`src/rtl/muldiv_unit_pkg.sv`:
```
// Shared op codes, FSM states and defaults for the HI/LO multiply/divide unit.
// Imported by muldiv_unit and div_step.
package muldiv_unit_pkg;

  localparam int MD_WIDTH = 32;

  localparam logic [2:0] MD_MULT  = 3'd0;
  localparam logic [2:0] MD_MULTU = 3'd1;
  localparam logic [2:0] MD_DIV   = 3'd2;
  localparam logic [2:0] MD_DIVU  = 3'd3;
  localparam logic [2:0] MD_MTHI  = 3'd4;
  localparam logic [2:0] MD_MTLO  = 3'd5;

  typedef enum logic [1:0] {
    IDLE = 2'd0,
    CALC = 2'd1,
    FIX  = 2'd2
  } md_state_e;

  function automatic logic md_is_signed(
    input logic [2:0] op
  );
    return (op == MD_MULT) || (op == MD_DIV);
  endfunction

endpackage

```
`src/rtl/muldiv_unit_div_step.sv`:
```
// One restoring-division step: shift in a dividend bit, trial-subtract.
// Relies on rem_in < divisor, so the result always fits WIDTH bits.
module div_step
  import muldiv_unit_pkg::*;
#(
  parameter int WIDTH = MD_WIDTH
) (
  input  logic [WIDTH-1:0] rem_in,
  input  logic             dividend_bit,
  input  logic [WIDTH-1:0] divisor,
  output logic [WIDTH-1:0] rem_out,
  output logic             q_bit
);

  logic [WIDTH:0] shifted;
  logic [WIDTH:0] diff;

  assign shifted = {rem_in, dividend_bit};
  assign diff    = shifted - {1'b0, divisor};
  assign q_bit   = ~diff[WIDTH];
  assign rem_out = q_bit ? diff[WIDTH-1:0]
                         : shifted[WIDTH-1:0];

endmodule

```
`src/rtl/muldiv_unit.sv`:
```
// Iterative MULT/DIV unit owning HI/LO; MTHI/MTLO write in one edge.
// Define MULDIV_FAST_MUL_EN for a single-cycle native multiply.
module muldiv_unit
  import muldiv_unit_pkg::*;
#(
  parameter int WIDTH = MD_WIDTH
) (
  input  logic             CLK,
  input  logic             RST,
  input  logic             req_valid,
  output logic             req_ready,
  input  logic [2:0]       req_op,
  input  logic [WIDTH-1:0] req_rs,
  input  logic [WIDTH-1:0] req_rt,
  output logic [WIDTH-1:0] hi,
  output logic [WIDTH-1:0] lo,
  output logic             busy,
  output logic             done
);

  localparam int CW = $clog2(WIDTH) + 1;

  md_state_e state_q, state_d;

  logic [2*WIDTH-1:0] acc_q, acc_d;
  logic [WIDTH-1:0]   mcand_q, mcand_d;
  logic [CW-1:0]      cnt_q, cnt_d;
  logic               is_div_q, is_div_d;
  logic               raw_q, raw_d;
  logic               negq_q, negq_d;
  logic               negr_q, negr_d;
  logic [WIDTH-1:0]   hi_q, hi_d;
  logic [WIDTH-1:0]   lo_q, lo_d;
  logic               done_q, done_d;

  logic op_sgn, op_mul, op_div;
  logic op_mthi, op_mtlo;

  assign op_sgn  = md_is_signed(req_op);
  assign op_mul  = (req_op == MD_MULT) ||
                   (req_op == MD_MULTU);
  assign op_div  = (req_op == MD_DIV) ||
                   (req_op == MD_DIVU);
  assign op_mthi = (req_op == MD_MTHI);
  assign op_mtlo = (req_op == MD_MTLO);

  logic [WIDTH-1:0] abs_rs, abs_rt;

  assign abs_rs = (op_sgn & req_rs[WIDTH-1]) ?
                  -req_rs : req_rs;
  assign abs_rt = (op_sgn & req_rt[WIDTH-1]) ?
                  -req_rt : req_rt;

`ifdef MULDIV_FAST_MUL_EN
  logic [2*WIDTH-1:0] ext_rs, ext_rt, fast_prod;

  assign ext_rs = {{WIDTH{op_sgn & req_rs[WIDTH-1]}},
                   req_rs};
  assign ext_rt = {{WIDTH{op_sgn & req_rt[WIDTH-1]}},
                   req_rt};
  assign fast_prod = ext_rs * ext_rt;
`endif

  // Multiply: acc = {partial, multiplier}, shift right.
  logic [WIDTH:0]     mul_add, mul_sum;
  logic [2*WIDTH-1:0] mul_next;

  assign mul_add  = acc_q[0] ? {1'b0, mcand_q} : '0;
  assign mul_sum  = {1'b0, acc_q[2*WIDTH-1:WIDTH]}
                  + mul_add;
  assign mul_next = {mul_sum, acc_q[WIDTH-1:1]};

  // Divide: acc = {remainder, dividend/quotient}.
  logic [WIDTH-1:0]   rem_out;
  logic               q_bit;
  logic [2*WIDTH-1:0] div_next;

  div_step #(
    .WIDTH(WIDTH)
  ) u_div_step (
    .rem_in      (acc_q[2*WIDTH-1:WIDTH]),
    .dividend_bit(acc_q[WIDTH-1]),
    .divisor     (mcand_q),
    .rem_out     (rem_out),
    .q_bit       (q_bit)
  );

  assign div_next = {rem_out,
                     acc_q[WIDTH-2:0],
                     q_bit};

  logic [WIDTH-1:0]   quo, rem;
  logic [2*WIDTH-1:0] prod_neg;

  assign quo      = acc_q[WIDTH-1:0];
  assign rem      = acc_q[2*WIDTH-1:WIDTH];
  assign prod_neg = -acc_q;

  always_comb begin
    state_d  = state_q;
    acc_d    = acc_q;
    mcand_d  = mcand_q;
    cnt_d    = cnt_q;
    is_div_d = is_div_q;
    raw_d    = raw_q;
    negq_d   = negq_q;
    negr_d   = negr_q;
    hi_d     = hi_q;
    lo_d     = lo_q;
    done_d   = 1'b0;
    unique case (state_q)
      IDLE: begin
        if (req_valid) begin
          unique case (1'b1)
            op_mthi: hi_d = req_rs;
            op_mtlo: lo_d = req_rs;
            op_mul: begin
              negq_d = op_sgn &
                       (req_rs[WIDTH-1] ^
                        req_rt[WIDTH-1]);
`ifdef MULDIV_FAST_MUL_EN
              acc_d   = fast_prod;
              raw_d   = 1'b1;
              state_d = FIX;
`else
              acc_d    = {{WIDTH{1'b0}}, abs_rt};
              mcand_d  = abs_rs;
              is_div_d = 1'b0;
              raw_d    = 1'b0;
              cnt_d    = '0;
              state_d  = CALC;
`endif
            end
            op_div: begin
              if (req_rt == '0) begin
                acc_d   = {req_rs, {WIDTH{1'b1}}};
                raw_d   = 1'b1;
                state_d = FIX;
              end else begin
                acc_d    = {{WIDTH{1'b0}}, abs_rs};
                mcand_d  = abs_rt;
                is_div_d = 1'b1;
                raw_d    = 1'b0;
                negq_d   = op_sgn &
                           (req_rs[WIDTH-1] ^
                            req_rt[WIDTH-1]);
                negr_d   = op_sgn & req_rs[WIDTH-1];
                cnt_d    = '0;
                state_d  = CALC;
              end
            end
            default: ;
          endcase
        end
      end
      CALC: begin
        acc_d = is_div_q ? div_next : mul_next;
        cnt_d = cnt_q + CW'(1);
        if (cnt_q == CW'(WIDTH - 1))
          state_d = FIX;
      end
      FIX: begin
        if (raw_q) begin
          {hi_d, lo_d} = acc_q;
        end else if (is_div_q) begin
          lo_d = negq_q ? -quo : quo;
          hi_d = negr_q ? -rem : rem;
        end else begin
          {hi_d, lo_d} = negq_q ? prod_neg : acc_q;
        end
        done_d  = 1'b1;
        state_d = IDLE;
      end
      default: state_d = IDLE;
    endcase
  end

  always_ff @(posedge CLK or negedge RST) begin
    if (!RST) begin
      state_q  <= IDLE;
      acc_q    <= '0;
      mcand_q  <= '0;
      cnt_q    <= '0;
      is_div_q <= 1'b0;
      raw_q    <= 1'b0;
      negq_q   <= 1'b0;
      negr_q   <= 1'b0;
      hi_q     <= '0;
      lo_q     <= '0;
      done_q   <= 1'b0;
    end else begin
      state_q  <= state_d;
      acc_q    <= acc_d;
      mcand_q  <= mcand_d;
      cnt_q    <= cnt_d;
      is_div_q <= is_div_d;
      raw_q    <= raw_d;
      negq_q   <= negq_d;
      negr_q   <= negr_d;
      hi_q     <= hi_d;
      lo_q     <= lo_d;
      done_q   <= done_d;
    end
  end

  assign req_ready = (state_q == IDLE);
  assign busy      = (state_q != IDLE);
  assign hi        = hi_q;
  assign lo        = lo_q;
  assign done      = done_q;

endmodule
```
`config.mk`:
```
export PLATFORM = ihp-sg13g2
export DESIGN_NAME = muldiv_unit
export DESIGN_NICKNAME = d
export VERILOG_FILES = /design/src/rtl/muldiv_unit_pkg.sv /design/src/rtl/muldiv_unit_div_step.sv /design/src/rtl/muldiv_unit.sv
export SDC_FILE = /design/constraint.sdc
export NUM_CORES = 1
export LEC_CHECK = 0
export ABC_AREA = 1
export BUFFER_PORTS_ARGS = -buffer_cell sg13g2_buf_4
export CORE_MARGIN = 20
export CORE_UTILIZATION = 62
export DETAILED_ROUTE_END_ITERATION = 12
export MAX_ROUTING_LAYER = Metal4
export PLACE_DENSITY = 0.87
export SETUP_SLACK_MARGIN = 0.4
export SLEW_MARGIN = 20
export SYNTH_ARGS = -nofsm -noshare
export SYNTH_HDL_FRONTEND = slang
export SYNTH_HIERARCHICAL = 1
export SYNTH_SLANG_ARGS = --single-unit
```
`constraint.sdc`:
```
create_clock -name CLK -period 4 [get_ports CLK]
set_input_delay 0.4 -clock CLK [delete_from_list [all_inputs] [get_ports CLK]]
set_output_delay 0.4 -clock CLK [all_outputs]
set_load 0.01 [all_outputs]
```
==> run summary, run 1 <==
status - complete, but fails checks
failing checks - design-rule violations, max-fanout violations, negative setup slack
CP max stage delay - 0.22 ns
Yosys Warn Count - 4
Core ar. - 44400 µm²
Hold Path Class - in2reg
register area - 8490 µm²
DRT antenna net count - 0
reg2reg setup slack - -1.05 ns
worst reg2reg path startpoint - acc_q[2]
most frequent CP cell - buf_1
number of placement rows - 55
min-delay src - req_rs[3]
worst r2r path cells - 59
Rel. slew slack - 0.758
Filler cells - 1291
WL/cell - 39.5 µm
Residual DRC - 9
Num CTS Buffers - 49
Crit-path slowest cell - dfrbpq_2
Worst Path Class, Setup - reg2reg
Seq pwr share - 0.258
CP endpoint kind - register
clock sink total - 173
switching share of power - 0.459
CP arrival - 5.32 ns
Crit path buffers/inverters - 51
die height - 254 µm
register area share after synthesis - 0.298
via/cell ratio - 8.00
initial antenna violation count - 0
P per Cell Area - 437 nW/µm²
nets - 3254
placed inst area - 30300 µm²
Final Cell Area - 37700 µm²
Psw - 7.55 mW
P_leak - 828 nW
Syn Area/Cell - 11.8 µm²
cts hold-fix bufs - 0
# IOs - 137
Post-Layout Cell Count - 3195
RR Endpoint - lo[9]
Cell variety after synth - 34
Worst-path clk slew - 0.05 ns
largest area contributor in the netlist - dfrbpq_1
largest net degree at the start of global routing - 17
CP required - 4.27 ns
Mapped Cells - 2408
Inst Count DP - 2626
layout cell share with drive strength beyond 1 - 0.177
Clock Skews - 0.0392 ns
max cap viols - 0
total length of routed wires - 126 mm
P_int - 8.91 mW
Tapcell Cnt - 0
Root Driver - buf_8
Clk pwr share - 0.116
multi-input logic area - 16400 µm²
commonest cells in the netlist - nand2_1 (363), inv_1 (305), o21ai_1 (297)
Setup WS post-layout - -1.05 ns
Overflow after GRT - 0
Hold Path Stages - 3
crit path max fanout - 3
Antenna diodes - 0
crit start category - register
H-tree levels - 5
vias in the first global route - 19800
die area - 64600 µm²
Top Family by Delay on Critical Path - buffers and inverters
Fin. Hold Viols - 0
RSZ-0062 raised after global routing - yes
Slew Limit Fails - 0
CTS Buffer Depth - 3
Synth Cell Area - 28400 µm²
post-DP HPWL - 64.7 mm
RePlAce Congestion - 0.734
DRT Pass-1 Iters - 13
Iter 0 DRT Violations - 4964
final critical-path required period - 5.05 ns
area share of the largest cell type after synthesis - 0.298
combinational power share - 0.626
max-fanout violation count - 1
fmax - 0.198 GHz
Final Cycle Share - 1.26
most numerous cell in the Yosys netlist - nand2_1
Peak VDD IR - 15200 µV
CTS tree - done
port bufs - 136
Tot Pwr - 16.5 mW
Area contributors post-synth - dfrbpq_1 (30%), o21ai_1 (9.5%), nand2_1 (9.3%), a21oi_1 (6.0%), inv_1 (5.8%)
first-pass GRT wire length - 144 mm
most common flop cell mapped by yosys - dfrbpq_1
Area Growth Syn to Fin - 32.4%
Vias - 25600
worst skew pair latency - 0.42 ns
Worst-Margin Slew - 0.606 ns
syn_nets - 2478
Hold EP - acc_q[35]
GRT Total Usage - 0.265
final setup vio count - 149
starting density of the core - 0.641
#FFs+latches synth - 173
Die X - 254 µm
kinds of logic after synthesis:
group	count (synthesis)	share of synthesized area
buffers and inverters	498	0.139
muxes	2	0.00134
DFF	173	0.298
AOI/OAI and AO/OA	690	0.238
and+or+nand+nor	948	0.274
xor gates and xnor gates	97	0.0495
layer usage:
layer / vias to the layer above / track usage / routed length [µm]
Metal5: - / - / 0
Metal2: 11200 / 0.443 / 43700
Metal4: 0 / 0.0850 / 34400
Metal1: 9650 / - / -
Metal3: 4752 / 0.267 / 48300
worst max-delay path by stage:
stage	startpoint	to	slack, ns	cells past startpoint
2_1_floorplan	req_rt[1]	mcand_q[16]	0.40	48
3_3_place_gp	req_rt[2]	acc_q[57]	0.01	48
3_5_place_dp	req_rt[1]	acc_q[57]	-0.17	48
4_1_cts	acc_q[1]	lo[4]	0.27	58
5_1_grt	acc_q[1]	lo[9]	-1.03	59
6_report	acc_q[2]	lo[9]	-1.05	59
through the flow:
step           TNS [ns]  utilization  worst slack [ns]  hold WS (ns)
2_1_floorplan         0            -             0.403         0.268
4_1_cts               0        0.775             0.271         0.199
6_report         -64.89        0.848             -1.05         0.223
3_5_place_dp      -4.21        0.682            -0.171         0.290
5_1_grt          -69.84        0.848             -1.03         0.208
3_3_place_gp          0        0.682            0.0124         0.284
state kept, by name (all words and copies together) (netlist names):
name      cells
state_q       2
mcand_q      32
negr_q        1
hi           32
acc_q        64
is_div_q      1
cnt_q         6
lo           32
negq_q        1
done          1
raw_q         1
tightest hold or removal path, cell delays in order:
cell and delay (ns):
buf_4 0.07, nand2_1 0.05, a22oi_1 0.06
layout make-up:
| cell class | count | area share |
|---|---|---|
| multi-input cells | 1737 | 0.436 |
| repair buffers | 894 | 0.246 |
| flip-flops and latches | 173 | 0.225 |
| inverters | 329 | 0.0510 |
| clock buffers | 49 | 0.0399 |
| clock inverters | 13 | 0.00188 |
placed cells by master, fill, tap and decap left out, types with 2 or more instances in the layout:
cell type    n
a21o_1      61
a21o_2       2
a21oi_1    164
a21oi_2     30
a221oi_1     2
a22oi_1    134
and2_1       4
buf_1      585
buf_16      41
buf_2      107
buf_4      138
buf_8       72
dfrbpq_1   163
dfrbpq_2    10
inv_1      295
inv_2       37
inv_4        9
nand2_1    333
nand2_2     49
nand2b_1    46
nand2b_2     5
nand3_1    166
nand3b_1    17
nand4_1      5
nor2_1     158
nor2_2      60
nor2b_1     40
nor3_1      43
nor3_2       2
nor4_1      14
o21ai_1    297
or2_1        4
xnor2_1     67
xor2_1      30
repair_timing:
item,4_1_cts,5_1_grt
pin swaps,18,116
endpoints found under the setup margin,107,146
setup buffers,333,174
resized for setup,41,337
power by group through the flow:
stage	registers (mW)	clock network (mW)	logic, mW
6_report	4.24	1.91	10.3
5_1_grt	4.27	1.93	10.7
4_1_cts	4.11	1.79	7.49
3_5_place_dp	4.13	0	6.63
3_3_place_gp	4.11	0	6.40
2_1_floorplan	3.94	0	5.15
(Power assumes the default switching activity.)
==> inputs of run 2 (changes only) <==
--- a/config.mk
+++ b/config.mk
@@ -12,7 +12,6 @@
 export DETAILED_ROUTE_END_ITERATION = 12
 export MAX_ROUTING_LAYER = Metal4
 export PLACE_DENSITY = 0.87
-export SETUP_SLACK_MARGIN = 0.4
 export SLEW_MARGIN = 20
 export SYNTH_ARGS = -nofsm -noshare
 export SYNTH_HDL_FRONTEND = slang
==> run 2 against run 1 <==
Net effect:
- the run ends with max-fanout violations unresolved
- critical path depth shrank 15
- fmax grew 26%
- register-to-register slack gained 1.0 ns
- cell count shrank 13%
- sequential cell count is the same
- clock power shrank 5%
- total power shrank 20%
- setup slack gained 1.0 ns
- design area shrank 13%
- non-clock buffer count shrank 429
- clock-buffer cell count is the same
- worst hold slack lost 0.013 ns
==> run summary, run 2 (synthesis gave the netlist of run 1 again) <==
Psw - 5.73 mW
most frequent cells in the layout - nand2_1 (354), inv_1 (312), buf_1 (298)
nets - 2825
Worst-path clk slew - 0.03 ns
Overflow after GRT - 0
crit path max fanout - 4
Top Family by Delay on Critical Path - simple AND/OR/NAND/NOR gates
final critical-path required period - 4.00 ns
Hold Path Class - in2reg
Hold Path Stages - 3
CTS tree - done
P_leak - 962 nW
CP required - 4.26 ns
Peak VDD IR - 8850 µV
clock sink total - 173
switching share of power - 0.433
Area Growth Syn to Fin - 14.7%
P per Cell Area - 406 nW/µm²
Routed Metal2 length - 35.8 mm
Worst-Margin Slew - 0.436 ns
DRT Pass-1 Iters - 5
most common cell after layout, fill and taps aside - nand2_1
max-fanout violation count - 1
cts hold-fix bufs - 0
Crit-path slowest cell - dfrbpq_2
Crit path depth - 44
Clk pwr share - 0.137
DR WL Metal4 - 11.7 mm
# IOs - 137
RSZ-0062 raised after global routing - yes
Vias - 19400
GRT Total Usage - 0.222
worst skew pair latency - 0.39 ns
Antenna diodes - 0
Slew Limit Fails - 0
Final Cycle Share - 0.999
status - complete, but fails checks
worst reg2reg path startpoint - acc_q[1]
number of placement rows - 55
vias in the first global route - 17000
crit start category - register
WL/cell - 30.0 µm
RR Endpoint - hi[30]
Fin. Hold Viols - 0
origin of the worst setup path - acc_q[1]
CP endpoint kind - register
combinational power share - 0.549
Seq pwr share - 0.313
first-pass GRT wire length - 122 mm
die area - 64600 µm²
via/cell ratio - 7.01
CTS Buffer Depth - 3
Crit path buffers/inverters - 11
Residual DRC - 0
final setup vio count - 0
starting density of the core - 0.641
Reg with most FFs - acc_q
fmax - 0.250 GHz
layout cell share with drive strength beyond 1 - 0.124
Core ar. - 44400 µm²
reg2reg setup slack - 0.002 ns
CP max stage delay - 0.19 ns
P_int - 7.51 mW
Routed Metal3 length - 35.5 mm
Die X - 254 µm
port bufs - 136
pre-CTS WS - -0.202 ns
total length of routed wires - 83.0 mm
DRT antenna net count - 0
Num CTS Buffers - 49
initial antenna violation count - 0
H-tree levels - 5
RePlAce Congestion - 0.756
most frequent CP cell - nor2_2
CP arrival - 4.26 ns
post-DP HPWL - 65.9 mm
Root Driver - buf_8
setup TNS - 0 ns
largest net degree at the start of global routing - 17
Rel. slew slack - 0.826
Setup crit end - hi[30]
die height - 254 µm
Worst Path Class, Setup - reg2reg
max reg flops - 64
failing checks - max-fanout violations
Clock Skews - 0.0230 ns
Setup WS post-layout - 0.00246 ns
Tapcell Cnt - 0
worst r2r path cells - 44
Iter 0 DRT Violations - 2385
max cap viols - 0
==> run 2: cell types whose count changed in the layout (fill, tap and decap cells not counted), moves of 20 or more <==
cell	change
nand2_1	+21
buf_16	-25
buf_1	-287
nand2_2	-21
buf_8	-33
a21oi_2	-20
buf_2	-88
a21oi_1	+20
==> run 2: layout make-up <==
class / count / area [µm²]
multi-input cells: 1737 / 16200
flip-flops and latches: 173 / 8480
fillers: 2053 / 11800
clock buffers: 49 / 1500
repair buffers: 465 / 4540
inverters: 329 / 1870
clock inverters: 13 / 70.8
==> run 2: how the worst min path moves through the flow <==
stage | startpoint | endpoint | slack [ns]
2_1_floorplan | negr_q | negr_q | 0.27
3_3_place_gp | negr_q | negr_q | 0.28
3_5_place_dp | negr_q | negr_q | 0.29
4_1_cts | req_rs[12] | acc_q[44] | 0.18
5_1_grt | req_rs[3] | acc_q[35] | 0.20
6_report | req_rs[12] | acc_q[44] | 0.21
==> run 2: per-stage QoR <==
| stage | instances | util | instance area (µm²) | power (mW) | hold WS (ns) |
|---|---|---|---|---|---|
| floorplan | 2408 | - | 28400 | 9.09 | 0.268 |
| global placement | 2637 | 0.684 | 30400 | 10.6 | 0.281 |
| detailed placement | 2638 | 0.684 | 30400 | 10.8 | 0.292 |
| CTS | 2700 | 0.719 | 31900 | 12.7 | 0.182 |
| global route | 2766 | 0.735 | 32600 | 14.0 | 0.195 |
| finish | 2766 | 0.735 | 32600 | 13.2 | 0.210 |
==> run 2: power groups by stage <==
stage	sequential [mW]	clock, mW	combinational [mW]
after floorplan	3.94	0	5.15
after detailed placement	4.14	0	6.70
after global routing	4.20	1.87	7.88
after global placement	4.12	0	6.44
final	4.15	1.82	7.27
after CTS	4.12	1.79	6.80
==> run 2: tightest hold or removal path: stages <==
cell and delay (ns):
buf_4 0.06, nand2_1 0.04, a22oi_1 0.05
==> run 2: metal layers <==
layer / GRT usage / share of wire
Metal2: 0.400 / 0.43
Metal3: 0.244 / 0.43
Metal4: 0.0177 / 0.14
Metal5: - / 0
==> run 2: what timing repair did <==
item | CTS | global route
hold endpoints to repair | 0 | 0
resized for setup | 0 | 59
setup buffers | 0 | 69
setup endpoints to repair | 0 | 134
==> inputs of run 3 (changes only) <==
--- a/config.mk
+++ b/config.mk
@@ -8,10 +8,11 @@
 export ABC_AREA = 1
 export BUFFER_PORTS_ARGS = -buffer_cell sg13g2_buf_4
 export CORE_MARGIN = 20
-export CORE_UTILIZATION = 62
+export CORE_UTILIZATION = 65
 export DETAILED_ROUTE_END_ITERATION = 12
 export MAX_ROUTING_LAYER = Metal4
-export PLACE_DENSITY = 0.87
+export PLACE_DENSITY = 0.9
+export SETUP_SLACK_MARGIN = 0.5
 export SLEW_MARGIN = 20
 export SYNTH_ARGS = -nofsm -noshare
 export SYNTH_HDL_FRONTEND = slang
==> constraint.sdc (replaced) <==
create_clock -name CLK -period 4.85 [get_ports CLK]
set_input_delay 0.485 -clock CLK [delete_from_list [all_inputs] [get_ports CLK]]
set_output_delay 0.485 -clock CLK [all_outputs]
set_load 0.01 [all_outputs]
==> run 3 against run 2 <==
Net effect:
- the flow still finishes with violations (max-fanout violations)
- clock skew fell by 0.017 ns
- setup slack improved by 0.55 ns
- fmax fell by 7.0%
- worst hold slack improved by 0.089 ns
- first-iteration DRC count fell by 6.8%
- largest cell class unchanged
- largest power group unchanged
==> run summary, run 3 (synthesis gave the netlist of run 1 again) <==
Post-Layout Cell Count - 2678
Core ar. - 42600 µm²
DR WL Metal4 - 13.2 mm
multi-input logic area - 16100 µm²
Tot Pwr - 10.7 mW
total length of routed wires - 82.3 mm
crit start category - register
status - complete, but fails checks
# IOs - 137
clock sink total - 173
Clock Skews - 0.00639 ns
Num CTS Buffers - 49
vias in the first global route - 17100
Root Driver - buf_8
die area - 62100 µm²
placed inst area - 29800 µm²
Crit-path slowest cell - dfrbpq_2
max reg flops - 64
setup TNS - 0 ns
DRT Pass-1 Iters - 6
die height - 249 µm
Routed Metal2 length - 34.2 mm
fmax - 0.233 GHz
Routed Metal3 length - 35.0 mm
initial antenna violation count - 0
CP arrival - 4.55 ns
max-fanout violation count - 1
CP max stage delay - 0.22 ns
CP endpoint kind - register
Fin. Hold Viols - 0
most frequent cells in the layout - nand2_1 (361), inv_1 (316), o21ai_1 (297)
worst skew pair latency - 0.38 ns
reg2reg setup slack - 0.55 ns
post-DP HPWL - 64.8 mm
P_leak - 892 nW
Tapcell Cnt - 0
Worst-Margin Slew - 0.555 ns
RePlAce Congestion - 0.788
GRT Total Usage - 0.236
Antenna diodes - 0
layout cell share with drive strength beyond 1 - 0.115
Rel. slew slack - 0.779
via/cell ratio - 7.15
CTS Buffer Depth - 3
crit path max fanout - 6
failing checks - max-fanout violations
P per Cell Area - 337 nW/µm²
port bufs - 136
final critical-path required period - 4.30 ns
Worst Path Class, Setup - reg2reg
Top Family by Delay on Critical Path - simple AND/OR/NAND/NOR gates
Filler cells - 1923
Finished Core Util - 0.746
Inst Count DP - 2582
Iter 0 DRT Violations - 2223
Area Growth Syn to Fin - 11.8%
H-tree levels - 5
register area - 8480 µm²
Worst-path clk slew - 0.03 ns
first-pass GRT wire length - 122 mm
most frequent CP cell - nor2_2
DRT antenna net count - 0
number of placement rows - 54
final setup vio count - 0
starting density of the core - 0.667
Crit path buffers/inverters - 11
Die X - 249 µm
most common cell after layout, fill and taps aside - nand2_1
Reg with most FFs - acc_q
Vias - 19200
Overflow after GRT - 0
RSZ-0062 raised after global routing - yes
WL/cell - 30.7 µm
Final Cell Area - 31800 µm²
largest net degree at the start of global routing - 17
Residual DRC - 0
Final Cycle Share - 0.886
Hold Path Class - in2reg
nets - 2737
Slew Limit Fails - 0
CTS tree - done
Peak VDD IR - 10000 µV
CP required - 5.11 ns
max cap viols - 0
-- run 3: final timing paths --
path,from,end,cells past startpoint
max,acc_q[1],hi[30],44
min,req_rs[6],acc_q[38],3
max in group asynchronous,RST,acc_q[48],7
min in group asynchronous,RST,lo[8],1
min reg2reg,negr_q,negr_q,2
max reg2reg,acc_q[1],hi[30],44
-- run 3: worst reg2reg max path: cells and delay by family, from the launching register on --
family          cells  stage delay (ns)
simple gates       29             2.96
buf+inv            11             0.52
compound gates      4             0.48
flops               1             0.22
-- run 3: power breakdown --
part / internal (mW) / switching, mW
logic: 2.08 / 3.68
clock network: 0.988 / 0.512
registers: 2.94 / 0.500
-- run 3: final cells by class --
| type | instances | share of cell area |
|---|---|---|
| repair buffers | 377 | 0.120 |
| multi-input cells | 1737 | 0.505 |
| flip-flops and latches | 173 | 0.267 |
| clock buffers | 49 | 0.0473 |
| inverters | 329 | 0.0584 |
| clock inverters | 13 | 0.00223 |
-- run 3: metrics by stage --
stage               hold slack [ns]  worst slack, ns
floorplan                     0.268             1.11
global placement              0.283            0.532
detailed placement            0.290            0.326
CTS                           0.278            0.504
global route                  0.283            0.275
finish                        0.298            0.553
-- run 3: metal layers --
| metal | GRT usage | share of wire | vias up |
|---|---|---|---|
| Metal3 | 0.255 | 0.42 | 1844 |
| Metal2 | 0.413 | 0.41 | 8702 |
| Metal1 | - | - | 8611 |
| Metal4 | 0.0346 | 0.16 | 0 |
| Metal5 | - | 0 | - |
-- run 3: repair_timing --
item	4_1_cts	5_1_grt
resized for setup	0	44
hold buffers	0	0
setup buffers	0	34
endpoints found under the setup margin	0	128
